$ cat config.mk
export PLATFORM = ihp-sg13g2
export DESIGN_NAME = pcs_10g_hi_ber_fsm_flat
export DESIGN_NICKNAME = d
export VERILOG_FILES = /design/src/rtl/pcs_10g_hi_ber_fsm_if.sv /design/src/rtl/pcs_10g_hi_ber_fsm.sv /design/src/flat_wrapper.sv
export SDC_FILE = /design/constraint.sdc
export NUM_CORES = 1
export LEC_CHECK = 0
export BUFFER_PORTS_ARGS = -buffer_cell sg13g2_buf_2
export CAP_MARGIN = 5
export CORE_MARGIN = 20
export CORE_UTILIZATION = 30
export CTS_CLUSTER_DIAMETER = 60
export DETAILED_ROUTE_END_ITERATION = 12
export PLACE_DENSITY = 0.52
export SLEW_MARGIN = 20
export SYNTH_ARGS = -nofsm -noshare
export SYNTH_HDL_FRONTEND = slang
export SYNTH_SLANG_ARGS = --single-unit
$ cat constraint.sdc
create_clock -name clk -period 2 [get_ports clk]
set_clock_uncertainty 0.1 [all_clocks]
set_input_delay 0 -clock clk [delete_from_list [all_inputs] [get_ports clk]]
set_output_delay 0 -clock clk [all_outputs]
set_load 0.1 [all_outputs]
$ cat src/rtl/pcs_10g_hi_ber_fsm_if.sv
// Signal bundle between the sync-header checker, the hi-BER monitor and the PCS status stage.
// No valid/ready handshake: every input is sampled each clock and every output is a registered level.
interface pcs_10g_hi_ber_fsm_if;
  logic        block_lock;
  logic        sh_strobe;
  logic        sh_valid;
  logic        clr_cnt;
  logic        hi_ber;
  logic [5:0]  ber_cnt;
  logic [15:0] sh_invalid_cnt;
  logic [1:0]  ber_state;

  modport master (
    output block_lock, sh_strobe, sh_valid, clr_cnt,
    input  hi_ber, ber_cnt, sh_invalid_cnt, ber_state
  );

  modport slave (
    input  block_lock, sh_strobe, sh_valid, clr_cnt,
    output hi_ber, ber_cnt, sh_invalid_cnt, ber_state
  );
endinterface

$ cat src/rtl/pcs_10g_hi_ber_fsm.sv
// 10GBASE-R receive BER monitor: counts invalid sync headers per fixed window and
// raises hi_ber when a window reaches the threshold; also keeps a saturating total.
module pcs_10g_hi_ber_fsm #(
  parameter int TIMER_CYCLES  = 80566,
  parameter int HI_BER_THRESH = 16
) (
  input logic               clk,
  input logic               rst_n,
  pcs_10g_hi_ber_fsm_if.slave bus
);

  localparam int TW = $clog2(TIMER_CYCLES);
  localparam logic [TW-1:0] TIMER_LAST = TW'(TIMER_CYCLES - 1);
  localparam logic [5:0]    THRESH     = 6'(HI_BER_THRESH);

  typedef enum logic [1:0] {
    ST_INIT   = 2'd0,
    ST_TEST   = 2'd1,
    ST_HI_BER = 2'd2
  } state_t;

  state_t        state_q, state_nxt;
  logic [TW-1:0] timer_q, timer_nxt;
  logic          hi_ber_q, hi_ber_nxt;
  logic [5:0]    ber_cnt_q, ber_cnt_nxt;
  logic [15:0]   inv_cnt_q, inv_cnt_nxt;

  logic       bad;
  logic       counted;
  logic       timer_done;
  logic [6:0] cnt_sum;

  always_ff @(posedge clk) begin
    if (!rst_n) begin
      state_q   <= ST_INIT;
      timer_q   <= '0;
      hi_ber_q  <= 1'b0;
      ber_cnt_q <= '0;
      inv_cnt_q <= '0;
    end else begin
      state_q   <= state_nxt;
      timer_q   <= timer_nxt;
      hi_ber_q  <= hi_ber_nxt;
      ber_cnt_q <= ber_cnt_nxt;
      inv_cnt_q <= inv_cnt_nxt;
    end
  end

  always_comb begin
    bad         = bus.sh_strobe & ~bus.sh_valid & bus.block_lock;
    timer_done  = (timer_q == TIMER_LAST);
    cnt_sum     = {1'b0, ber_cnt_q} + {6'd0, bad};
    state_nxt   = state_q;
    timer_nxt   = timer_done ? '0 : timer_q + TW'(1);
    hi_ber_nxt  = hi_ber_q;
    ber_cnt_nxt = ber_cnt_q;

    case (state_q)
      ST_INIT: begin
        timer_nxt   = '0;
        hi_ber_nxt  = 1'b0;
        ber_cnt_nxt = '0;
        if (bus.block_lock) state_nxt = ST_TEST;
      end
      ST_TEST: begin
        // Threshold wins over the window end, so a bad header on timer_done still counts.
        if (cnt_sum >= {1'b0, THRESH}) begin
          state_nxt   = ST_HI_BER;
          hi_ber_nxt  = 1'b1;
          ber_cnt_nxt = THRESH;
        end else if (timer_done) begin
          hi_ber_nxt  = 1'b0;
          ber_cnt_nxt = '0;
        end else begin
          ber_cnt_nxt = cnt_sum[5:0];
        end
      end
      ST_HI_BER: begin
        ber_cnt_nxt = THRESH;
        if (timer_done) begin
          state_nxt   = ST_TEST;
          ber_cnt_nxt = '0;
        end
      end
      default: begin
        state_nxt   = ST_INIT;
        timer_nxt   = '0;
        hi_ber_nxt  = 1'b0;
        ber_cnt_nxt = '0;
      end
    endcase

    if (!bus.block_lock) begin
      state_nxt   = ST_INIT;
      timer_nxt   = '0;
      hi_ber_nxt  = 1'b0;
      ber_cnt_nxt = '0;
    end

    // The cumulative count survives lock loss but ignores anything seen in INIT.
    counted     = bad & (state_q != ST_INIT);
    inv_cnt_nxt = inv_cnt_q;
    if (bus.clr_cnt) begin
      inv_cnt_nxt = {15'd0, counted};
    end else if (counted && (inv_cnt_q != 16'hFFFF)) begin
      inv_cnt_nxt = inv_cnt_q + 16'd1;
    end
  end

  assign bus.hi_ber         = hi_ber_q;
  assign bus.ber_cnt        = ber_cnt_q;
  assign bus.sh_invalid_cnt = inv_cnt_q;
  assign bus.ber_state      = state_q;

endmodule

$ cat src/flat_wrapper.sv
// flat-port wrapper written by rule: the top's interface ports become plain ports
module pcs_10g_hi_ber_fsm_flat 
#(
  parameter int TIMER_CYCLES  = 80566,
  parameter int HI_BER_THRESH = 16
)
  (clk, rst_n, bus_block_lock, bus_sh_strobe, bus_sh_valid, bus_clr_cnt, bus_hi_ber, bus_ber_cnt, bus_sh_invalid_cnt, bus_ber_state);
  pcs_10g_hi_ber_fsm_if bus_i ();
  input logic clk;
  input logic rst_n;
  input wire logic [$bits(bus_i.block_lock)-1:0] bus_block_lock;
  input wire logic [$bits(bus_i.sh_strobe)-1:0] bus_sh_strobe;
  input wire logic [$bits(bus_i.sh_valid)-1:0] bus_sh_valid;
  input wire logic [$bits(bus_i.clr_cnt)-1:0] bus_clr_cnt;
  output wire logic [$bits(bus_i.hi_ber)-1:0] bus_hi_ber;
  output wire logic [$bits(bus_i.ber_cnt)-1:0] bus_ber_cnt;
  output wire logic [$bits(bus_i.sh_invalid_cnt)-1:0] bus_sh_invalid_cnt;
  output wire logic [$bits(bus_i.ber_state)-1:0] bus_ber_state;
  assign bus_i.block_lock = bus_block_lock;
  assign bus_i.sh_strobe = bus_sh_strobe;
  assign bus_i.sh_valid = bus_sh_valid;
  assign bus_i.clr_cnt = bus_clr_cnt;
  assign bus_hi_ber = bus_i.hi_ber;
  assign bus_ber_cnt = bus_i.ber_cnt;
  assign bus_sh_invalid_cnt = bus_i.sh_invalid_cnt;
  assign bus_ber_state = bus_i.ber_state;
  pcs_10g_hi_ber_fsm #(.TIMER_CYCLES(TIMER_CYCLES), .HI_BER_THRESH(HI_BER_THRESH)) u_core (.clk(clk), .rst_n(rst_n), .bus(bus_i));
endmodule
# [Word-level counts from Yosys, hierarchy flattened]
# Cells that the tools add are included.
[op_classes] n_lt_le_gt_ge=1 n_reduce_logical=10 bitwise_logic=8 addsub=3 muxes=12 n_eq_ne=7
[op_table] op="adder 17 x 1 -> 17 bit (second input constant)" count=1
[op_table] op="== test 17 bit (second input constant)" count=1
[op_table] op="adder 16 x 1 -> 16 bit (second input constant)" count=1
[op_table] op="inequality test 16 bit (second input constant)" count=1
[op_table] op="two-way mux 6 bit" count=2
[op_table] op="one-hot mux 6 bit (2 select lines)" count=1
[op_table] op="adder 6 x 1 -> 7 bit" count=1
[op_table] op=">= comparator 7 x 5 -> 1 bit (second input constant)" count=1
[op_table] op="one-hot mux 2 bit (3 select lines)" count=1
[op_table] op="AND reduction 2 bit" count=3
[op_table] op="two-way mux 5 bit" count=1
[op_table] op="inverter 1 bit" count=5
[op_table] op="two-way mux 1 bit" count=4
[op_table] op="two-way mux 2 bit" count=2
[op_table] op="inequality test 2 x 1 -> 1 bit (second input constant)" count=2
[op_table] op="nonzero test 2 bit" count=2
[op_table] op="OR reduction 2 bit" count=2
[op_table] op="OR reduction 4 bit" count=1
[op_table] op="AND 1 bit" count=3
[op_table] op="inequality test 3 x 1 -> 1 bit (second input constant)" count=1
[op_table] op="== test 2 x 1 -> 1 bit (second input constant)" count=1
[op_table] op="== test 2 bit (second input constant)" count=1
[op_table] op="logical NOT 2 bit" count=1
[op_table] op="one-hot mux 1 bit (2 select lines)" count=1
[op_table] op="logical AND 1 bit" count=1
[word_totals] word_cells=47 reg_bits=42 output_inout_bits=25

# [Logic depth before layout (Yosys ltp)]
# Gate-level depths: netlist of run 1.
[logic_depth] depth_word=7 mapped_depth=6 mapped_depth_nobuf=4

# [Worst setup path after synthesis of run 1]
# OpenSTA, ideal clock, no wires.
[synth_timing] path_type="reg2reg" from="register u_core.inv_cnt_q[5], in the netlist u_core.bus.sh_invalid_cnt[5]" to="register u_core.inv_cnt_q[13], in the netlist u_core.bus.sh_invalid_cnt[13]" synth_period_minus_slack_ns=1.639 n_path_buf=0 arrival_time_ns=1.417 slack_ns=0.361 required_time_ns=1.778 stages_incl_launch_ff=5 cell_sequence="dfrbpq_1 nand3_1 or4_2 nor4_1 mux2_1"
[synth_via] elab_chain_len=2
[synth_lines] item="start: declaration" line_no="pcs_10g_hi_ber_fsm.sv:26" rtl="logic [15:0] inv_cnt_q, inv_cnt_nxt;"
[synth_lines] item="start signal: assignment" line_no="pcs_10g_hi_ber_fsm.sv:45" rtl="inv_cnt_q <= inv_cnt_nxt;"
[synth_lines] item="branches (longest 2 deep; another with adder 16 x 1 -> 16 bit)"
# Parallel ways; which one is timed is not known.
# A chain may end at the register's enable or synchronous reset.

# [Worst setup path after layout of run 1]
[layout_timing] from="input port bus_block_lock" to="register u_core.inv_cnt_q[0], in the netlist u_core.bus.sh_invalid_cnt[0]"
[layout_via] elab_chain_len=4
[layout_lines] item="start: declaration" line_no="flat_wrapper.sv:11" rtl="input wire logic [$bits(bus_i.block_lock)-1:0] bus_block_lock;"
[layout_lines] item="AND 1 bit (*)" line_no="pcs_10g_hi_ber_fsm.sv:50" rtl="bad = bus.sh_strobe & ~bus.sh_valid & bus.block_lock;"
[layout_lines] item="AND 1 bit (*)" line_no="pcs_10g_hi_ber_fsm.sv:101" rtl="counted = bad & (state_q != ST_INIT);"
[layout_lines] item="logical AND 1 bit" line_no="pcs_10g_hi_ber_fsm.sv:105" rtl="end else if (counted && (inv_cnt_q != 16'hFFFF)) begin"
[layout_lines] item="nonzero test 2 bit (no line)"
# Mark *: on every way between the ends. The rest lies on a longest branch, timed or not.

==> flow_summary.json, run 1 <==
{
  "place_inst": 313,
  "worst_slack_ns": 0.207,
  "layout_min_cycle_time_ns": 1.79,
  "wl_metal2_um": 3600,
  "diodes": 0,
  "path_common_cell": "dlygate4sd3_1",
  "power_leakage_nw": 501,
  "grt_overflow_total": 0,
  "hold_buffers": 6,
  "yosysMostFrequentCell": "dfrbpq_1",
  "antenna_found_initial": 0,
  "vias": 1832,
  "hold_viol": 0,
  "route.metal4.wl_um": 85,
  "crit_type": "in -> reg",
  "taps": 0,
  "nets": 336,
  "syn_area_um2": 4020,
  "multi_input_area_um2": 1790,
  "dp_hpwl_um": 5130,
  "maxCapViolCount": 0,
  "htreeDepth": 3,
  "drc": 0,
  "maxSlewHeadroom_pct": 85.1,
  "dr.pass1.iters": 4,
  "die_w_um": 156,
  "slew_viol_final": 0,
  "rows": 29,
  "status": "finished, final reports clean",
  "rsz0062_at_grt": "false",
  "start_kind": "input pin",
  "wl_per_cell_um": 20.6,
  "initial_core_util_pct": 31.8,
  "cts_made_buffers": 9,
  "synth_area_leader_cell": "dfrbpq_1",
  "pwr_density_cell_nw_per_um2": 322,
  "grt_usage_pct": 4.16,
  "peakVddDrop_v": 0.00202,
  "synthFlopType": "dfrbpq_1",
  "critPathSlowestCell": "dlygate4sd3_1",
  "finalWirelength_um": 6890,
  "cts_tree": "done",
  "drtIter0Drc": 125,
  "timing.final.crit_share_pct": 89.7,
  "drive_above_1_share_pct": 12.8,
  "cts-resized-gates": 0,
  "num_io_pins": 31,
  "clkTransAtPathRegs_ns": 0.05,
  "critPathMaxFanout": 6,
  "critPathTopFamily": "buffers and inverters",
  "cts-root-buf": "buf_4",
  "fillCellCount": 820,
  "ff_latch_area_um2": 2010,
  "wl_metal3_um": 3200,
  "grt_max_degree": 9,
  "drv_fanout": 0,
  "die_h_um": 156,
  "critPathArrivalTime_ns": 1.81,
  "clock_sinks": 41,
  "portBuffers": 29,
  "synthTopCellsByArea": "dfrbpq_1 50%, nor3_1 8.4%, xnor2_1 6.1%, nor2_1 3.4%, a21oi_1 2.7%",
  "route.top_layer_used": "Metal4",
  "grt_pass1_vias": 1889,
  "core_area_um2": 12600,
  "hp-class": "in -> reg",
  "dp_slack_ns": 0.567,
  "place.gp.congestion": 0.472,
  "cts_setup_buffers": 0,
  "yosysUniqueCellTypes": 34,
  "cp_num_buf_inv": 5,
  "synth_common_cells": "41 x dfrbpq_1, 37 x nor3_1, 19 x nor2_1",
  "final_antenna_net_count": 0,
  "grt_pass1_wl_um": 11400,
  "fmax_mhz": 558,
  "vias_per_cell": 5.47,
  "dieArea_um2": 24200,
  "syn2layout_area_growth_pct": 19.7,
  "setup_violations": 0,
  "yosys_warnings": 1,
  "total_power_mw": 1.55,
  "stdcell_count": 335,
  "tns_ns": 0,
  "hold_slack_ns": 0.0151,
  "end_kind": "flop",
  "ys_ff_latch": 41,
  "synthDominantCellAreaShare_pct": 50.0,
  "cp_cell_sequence": "dlygate4sd3_1, buf_2, nand3b_1, buf_1, o21ai_1, nand2_1, dlygate4sd3_1, a21oi_1, dlygate4sd3_1",
  "synth_cells": 242,
  "max_stage_delay_ns": 0.38,
  "clockBufferDepth": 2,
  "worst_pin_slew_ns": 0.374,
  "cp.required_ns": 2.01,
  "syn_avg_cell_area_um2": 16.6,
  "insertion_delay_ns": 0.23,
  "ys_seq_area_share_pct": 50.0
}
[stage by stage]
stage | utilization, % | instance area (um^2)
final | 38.1 | 4810
after global placement | 36.0 | 4540
after detailed placement | 36.0 | 4540
after global routing | 38.1 | 4810
after floorplan | - | 4310
after CTS | 38.1 | 4810
[placed cells by master (no fill, tap or decap)]
| master | netlist | final |
|---|---|---|
| and4_1 | 1 | 1 |
| xnor2_1 | 17 | 17 |
| nand4_1 | 9 | 9 |
| or3_2 | 1 | 1 |
| a22oi_1 | 1 | 1 |
| nor4_2 | 2 | 2 |
| buf_1 | 7 | 13 |
| dfrbpq_1 | 41 | 41 |
| or4_1 | 3 | 3 |
| inv_1 | 14 | 21 |
| nand2b_1 | 6 | 6 |
| or2_2 | 1 | 1 |
| nand3_1 | 6 | 6 |
| tielo | 1 | 1 |
| nand2_1 | 12 | 12 |
| o21ai_1 | 12 | 12 |
| nor2b_1 | 3 | 3 |
| tiehi | 1 | 41 |
| and2_1 | 6 | 6 |
| a21oi_1 | 12 | 12 |
| nor4_1 | 9 | 9 |
| or4_2 | 1 | 1 |
| nand3b_1 | 1 | 1 |
| or2_1 | 3 | 3 |
| nor2_1 | 19 | 19 |
| or3_1 | 2 | 2 |
| xor2_1 | 2 | 2 |
| nor3_1 | 37 | 37 |
| buf_2 | 1 | 29 |
| mux2_1 | 6 | 6 |
| a21o_1 | 1 | 1 |
| dlygate4sd3_1 | 0 | 6 |
| buf_4 | 0 | 9 |
| and3_1 | 1 | 1 |
[layout make-up]
class / instances / share of cell area, %
tie: 42 / 6.34
clock buffer: 9 / 2.72
multi-input combinational: 174 / 37.3
sequential: 41 / 41.8
timing repair buffer: 48 / 9.47
inverter: 14 / 1.58
clock inverter: 7 / 0.792
[final timing paths]
path	endpoint	slack (ns)	from	cells after the start
worst max-delay path	u_core.bus.sh_invalid_cnt[0]$_SDFFE_PN0P_	0.21	bus_block_lock	9
worst min register to register	u_core.bus.sh_invalid_cnt[9]$_SDFFE_PP0P_	0.21	u_core.bus.sh_invalid_cnt[9]$_SDFFE_PP0P_	2
worst max register to register	u_core.bus.sh_invalid_cnt[0]$_SDFFE_PN0P_	0.25	u_core.bus.sh_invalid_cnt[11]$_SDFFE_PP0P_	5
worst min-delay path	u_core.bus.ber_cnt[0]$_SDFF_PN0_	0.02	bus_sh_valid	4
[state kept, by name, indices dropped and copies added, names as in the netlist]
register	cells
u_core.timer_q	17
u_core.bus.sh_invalid_cnt	16
u_core.bus.ber_cnt	5
u_core.bus.hi_ber	1
u_core.bus.ber_state	2
[worst register-to-register path, delay by kind of cell, from the launching register on]
family                 cells  stage delay (ns)
AOI/OAI and AO/OA          1             0.09
buffers and inverters      1             0.37
DFF                        1             0.24
and+or+nand+nor            3             0.83
[kinds of logic (layout without fill, tap and decap cells)]
group | Yosys count | count (layout) | synth area share, %
muxes | 6 | 6 | 2.71
DFF | 41 | 41 | 50.0
other | 2 | 42 | 0.362
buffers and inverters | 25 | 78 | 4.93
AOI/OAI and AO/OA | 26 | 26 | 6.01
xor gates and xnor gates | 19 | 19 | 6.87
and+or+nand+nor | 123 | 123 | 29.1
[layer usage]
| layer | global-route usage [%] | vias up |
|---|---|---|
| Metal4 | 0 | 0 |
| Metal1 | - | 1013 |
| Metal3 | 6.81 | 22 |
| Metal5 | 0 | - |
| Metal2 | 10.2 | 797 |
[where the power goes]
| part | switching [mW] | internal (mW) | total (mW) |
|---|---|---|---|
| Combinational | 0.0376 | 0.0169 | 0.0545 |
| Clock | 0.204 | 0.176 | 0.381 |
| Sequential | 0.00353 | 1.11 | 1.11 |
Power figures use the tool's default switching activity.
==> inputs of run 2 (changes only) <==
Settings changed: ABC_AREA set to 1, PLACE_DENSITY 0.52 to 0.53.
==> flow_summary.json, run 2 <==
{
  "portBuffers": 29,
  "nets": 328,
  "cts-resized-gates": 0,
  "multi_input_area_um2": 1350,
  "hold_buffers": 6,
  "ys_seq_area_share_pct": 56.0,
  "dieArea_um2": 22300,
  "wl_per_cell_um": 17.3,
  "maxSlewHeadroom_pct": 86.8,
  "p_clk_share_pct": 23.8,
  "seq_power_share_pct": 73.2,
  "hold_viol": 0,
  "power_frac_comb_pct": 3.0,
  "final_util_pct": 38.2,
  "cp.required_ns": 2.01,
  "yosysMostFrequentCell": "nor2_1",
  "clockBufferDepth": 2,
  "timing.final.crit_share_pct": 85.7,
  "crit_type": "reg -> reg",
  "rows": 28,
  "fillCellCount": 764,
  "grt_pass1_vias": 1650,
  "largest_reg_flops": 17,
  "final_common_cell": "inv_1",
  "worst_slack_ns": 0.287,
  "place_area_um2": 4140,
  "clock_sinks": 41,
  "synthDominantCellAreaShare_pct": 56.0,
  "cts-root-buf": "buf_4",
  "final_antenna_net_count": 0,
  "syn2layout_area_growth_pct": 22.9,
  "yosysUniqueCellTypes": 22,
  "total_power_mw": 1.52,
  "die_w_um": 149,
  "taps": 0,
  "cts_setup_buffers": 0,
  "status": "finished, final reports clean",
  "hp-class": "in -> reg",
  "finalWirelength_um": 5660,
  "cts_made_buffers": 9,
  "num_io_pins": 31,
  "drc": 0,
  "initial_core_util_pct": 31.1,
  "fmax_mhz": 584,
  "maxCapViolCount": 0,
  "p_int_mw": 1.30,
  "ys_ff_latch": 41,
  "stdcell_count": 327,
  "power_leakage_nw": 454,
  "final_cell_area_um2": 4410,
  "cts_tree": "done",
  "yosys_warnings": 1,
  "dr.pass1.iters": 4,
  "pwr_density_cell_nw_per_um2": 344,
  "grt_usage_pct": 3.72,
  "power.switching_uw": 218,
  "synth_common_cells": "42 x nor2_1, 41 x dfrbpq_1, 36 x inv_1",
  "die_h_um": 149,
  "grt_max_degree": 9,
  "synth_cells": 236,
  "dp_slack_ns": 0.372,
  "htreeDepth": 3,
  "slew_viol_final": 0,
  "core_area_um2": 11500,
  "grt_overflow_total": 0,
  "antenna_found_initial": 0,
  "syn_avg_cell_area_um2": 15.2,
  "dp_hpwl_um": 4430,
  "synthFlopType": "dfrbpq_1",
  "layout_min_cycle_time_ns": 1.71,
  "synth_area_leader_cell": "dfrbpq_1",
  "worst_pin_slew_ns": 0.330,
  "syn_area_um2": 3590,
  "drive_above_1_share_pct": 13.8,
  "insertion_delay_ns": 0.23,
  "ff_latch_area_um2": 2010,
  "critPathMaxFanout": 5,
  "p_sw_share_pct": 14.4,
  "start_kind": "flop",
  "rsz0062_at_grt": "false",
  "vias_per_cell": 4.94,
  "vias": 1615,
  "critPathArrivalTime_ns": 1.72,
  "end_kind": "flop",
  "setup_violations": 0,
  "synthTopCellsByArea": "dfrbpq_1 56%, nor2_1 8.5%, nor3_1 6.3%, inv_1 5.5%, nand2_1 5.1%",
  "peakVddDrop_v": 0.00274,
  "tns_ns": 0,
  "clkTransAtPathRegs_ns": 0.04,
  "drtIter0Drc": 65,
  "diodes": 0,
  "hold_slack_ns": 0.0404,
  "drv_fanout": 0,
  "place_inst": 305,
  "largest_register": "u_core.timer_q",
  "grt_pass1_wl_um": 9350,
  "place.gp.congestion": 0.453,
  "mostFrequentLayoutCells": "43 x inv_1, 42 x nor2_1, 41 x dfrbpq_1, 41 x tiehi, 29 x buf_2"
}
[run 2: changes by cell type after synthesis, moves of 5 or more]
cell,previous run,this run
a21oi_1,12,17
inv_1,14,36
mux2_1,6,0
nand2_1,12,25
nand4_1,9,3
nor2_1,19,42
nor3_1,37,25
nor4_1,9,4
o21ai_1,12,5
xnor2_1,17,3
[run 2: cell families after synthesis]
group                  count (synthesis)  share of synthesized area [%]
AO/OA/AOI/OAI                         22                           5.56
other                                  2                          0.405
buffers and inverters                 39                           6.07
AND/OR/NAND/NOR                      129                           30.8
flip-flops                            41                           56.0
XOR/XNOR                               3                           1.21
[run 2: final timing paths]
kind,from,depth (start not counted),to,slack [ns]
worst max-delay path,u_core.bus.sh_invalid_cnt[0]$_SDFFE_PN0P_,10,u_core.bus.sh_invalid_cnt[0]$_SDFFE_PN0P_,0.29
worst min-delay path,bus_sh_valid,5,u_core.bus.ber_cnt[1]$_SDFF_PN0_,0.04
worst max register to register,u_core.bus.sh_invalid_cnt[0]$_SDFFE_PN0P_,10,u_core.bus.sh_invalid_cnt[0]$_SDFFE_PN0P_,0.29
worst min register to register,u_core.bus.sh_invalid_cnt[4]$_SDFFE_PP0P_,2,u_core.bus.sh_invalid_cnt[4]$_SDFFE_PP0P_,0.20
[run 2: power groups by stage]
stage | logic (mW) | registers, mW | clock network, mW
6_report | 0.0451 | 1.11 | 0.361
5_1_grt | 0.0510 | 1.11 | 0.416
4_1_cts | 0.0447 | 1.11 | 0.381
3_5_place_dp | 0.0384 | 1.12 | 0
3_3_place_gp | 0.0386 | 1.12 | 0
2_1_floorplan | 0.0239 | 1.13 | 0
[run 2: layer usage]
| layer | GRT usage, % | vias to the layer above | wire length, um |
|---|---|---|---|
| Metal1 | - | 927 | - |
| Metal2 | 9.02 | 671 | 2980 |
| Metal3 | 6.20 | 15 | 2600 |
| Metal4 | 0 | 2 | 74 |
| Metal5 | 0 | - | 2 |
[run 2: cell type report]
type | instances | area share [%]
clock buffer | 9 | 2.96
clock inverter | 7 | 0.865
inverter | 36 | 4.45
multi-input combinational | 154 | 30.5
sequential | 41 | 45.6
tie | 42 | 6.92
timing repair buffer | 38 | 8.69
[run 2: worst max-delay path: stages (launching register included)]
cell	delay, ns
dfrbpq_1	0.23
nand3_1	0.09
nor2b_1	0.09
and2_1	0.16
nand3_1	0.12
nor3_1	0.11
nor2_1	0.09
a21oi_1	0.09
xnor2_1	0.10
nor2_1	0.04
dlygate4sd3_1	0.37
==> inputs of run 3 (changes only) <==
Settings changed: PLACE_DENSITY 0.53 to not set.
==> flow_summary.json, run 3 (synthesized netlist as in run 2, its figures left out) <==
{
  "status": "finished, final reports clean",
  "taps": 0,
  "stdcell_count": 327,
  "dieArea_um2": 22300,
  "die_h_um": 149,
  "drtIter0Drc": 80,
  "drv_fanout": 0,
  "final_common_cell": "inv_1",
  "wl_metal3_um": 2630,
  "hold_slack_ns": 0.0443,
  "largest_register": "u_core.timer_q",
  "portBuffers": 29,
  "cts-root-buf": "buf_4",
  "worst_slack_ns": 0.267,
  "wl_per_cell_um": 17.8,
  "peakVddDrop_v": 0.00371,
  "end_kind": "flop",
  "pwr_density_cell_nw_per_um2": 345,
  "timing.final.crit_share_pct": 86.6,
  "cp.required_ns": 2.01,
  "worst_pin_slew_ns": 0.303,
  "largest_reg_flops": 17,
  "dr.pass1.iters": 4,
  "tns_ns": 0,
  "grt_max_degree": 9,
  "syn2layout_area_growth_pct": 22.9,
  "finalWirelength_um": 5830,
  "place.gp.congestion": 0.453,
  "die_w_um": 149,
  "num_io_pins": 31,
  "hold_viol": 0,
  "antenna_found_initial": 0,
  "grt_pass1_wl_um": 9300,
  "diodes": 0,
  "maxSlewHeadroom_pct": 87.9,
  "route.metal4.wl_um": 60,
  "setup_violations": 0,
  "cts_made_buffers": 9,
  "clock_sinks": 41,
  "clkTransAtPathRegs_ns": 0.04,
  "cts_tree": "done",
  "wl_metal2_um": 3140,
  "place_inst": 305,
  "drc": 0,
  "clockBufferDepth": 2,
  "grt_overflow_total": 0,
  "power_leakage_nw": 456,
  "fmax_mhz": 577,
  "drive_above_1_share_pct": 13.8,
  "crit_type": "reg -> reg",
  "rsz0062_at_grt": "false",
  "rows": 28,
  "insertion_delay_ns": 0.23,
  "core_area_um2": 11500,
  "vias_per_cell": 5.01,
  "nets": 328,
  "dp_slack_ns": 0.359,
  "dp_hpwl_um": 4480,
  "final_antenna_net_count": 0,
  "hp-class": "in -> reg",
  "critPathArrivalTime_ns": 1.75,
  "vias": 1638,
  "htreeDepth": 3,
  "grt_pass1_vias": 1619,
  "grt_usage_pct": 3.70,
  "start_kind": "flop",
  "maxCapViolCount": 0,
  "total_power_mw": 1.52,
  "slew_viol_final": 0,
  "mostFrequentLayoutCells": "43 x inv_1, 42 x nor2_1, 41 x dfrbpq_1, 41 x tiehi, 29 x buf_2",
  "layout_min_cycle_time_ns": 1.73,
  "critPathMaxFanout": 5,
  "initial_core_util_pct": 31.1
}
[run 3: cell counts in the layout (fill, tap and decap cells not counted)]
Identical to the previous run, type by type.
[run 3: layout make-up]
class                      count  area [um^2]
fill                         750         7130
sequential                    41         2010
multi-input combinational    154         1350
timing repair buffer          38          383
tie                           42          305
inverter                      36          196
clock buffer                   9          131
clock inverter                 7         38.1
[run 3: report_power, final]
group,internal (mW),switching [mW]
registers,1.11,0.00126
logic,0.0134,0.0318
clock network,0.176,0.191
[run 3: timing repair]
item | CTS | global route
setup buffers | 0 | 0
hold buffers | 6 | 0
resized for setup | 0 | 0
hold endpoints to repair | 15 | 0
[run 3: metal layers]
layer   track usage (%)  vias up  part of all wire [%]
Metal3             6.14       17                    45
Metal1                -      927                     -
Metal4                0        0                   1.0
Metal5                0        -                     0
Metal2             9.02      694                    54
[run 3: per-stage QoR]
stage	area (um^2)	utilization (%)
2_1_floorplan	3880	-
3_3_place_gp	4140	35.9
3_5_place_dp	4140	35.9
4_1_cts	4410	38.2
5_1_grt	4410	38.2
6_report	4410	38.2
[run 3: path summary, 6_finish.rpt]
kind / start / end / slack (ns) / cells past startpoint
worst max-delay path: u_core.bus.sh_invalid_cnt[0]$_SDFFE_PN0P_ / u_core.bus.sh_invalid_cnt[0]$_SDFFE_PN0P_ / 0.27 / 10
worst min-delay path: bus_sh_valid / u_core.bus.ber_cnt[1]$_SDFF_PN0_ / 0.04 / 5
worst max register to register: u_core.bus.sh_invalid_cnt[0]$_SDFFE_PN0P_ / u_core.bus.sh_invalid_cnt[0]$_SDFFE_PN0P_ / 0.27 / 10
worst min register to register: u_core.timer_q[0]$_SDFF_PP0_ / u_core.timer_q[0]$_SDFF_PP0_ / 0.20 / 1
[run 3: worst max-delay path, cell delays in order (launching register included)]
cell	delay [ns]
dfrbpq_1	0.24
nand3_1	0.09
nor2b_1	0.09
and2_1	0.16
nand3_1	0.12
nor3_1	0.11
nor2_1	0.09
a21oi_1	0.09
xnor2_1	0.10
nor2_1	0.04
dlygate4sd3_1	0.37
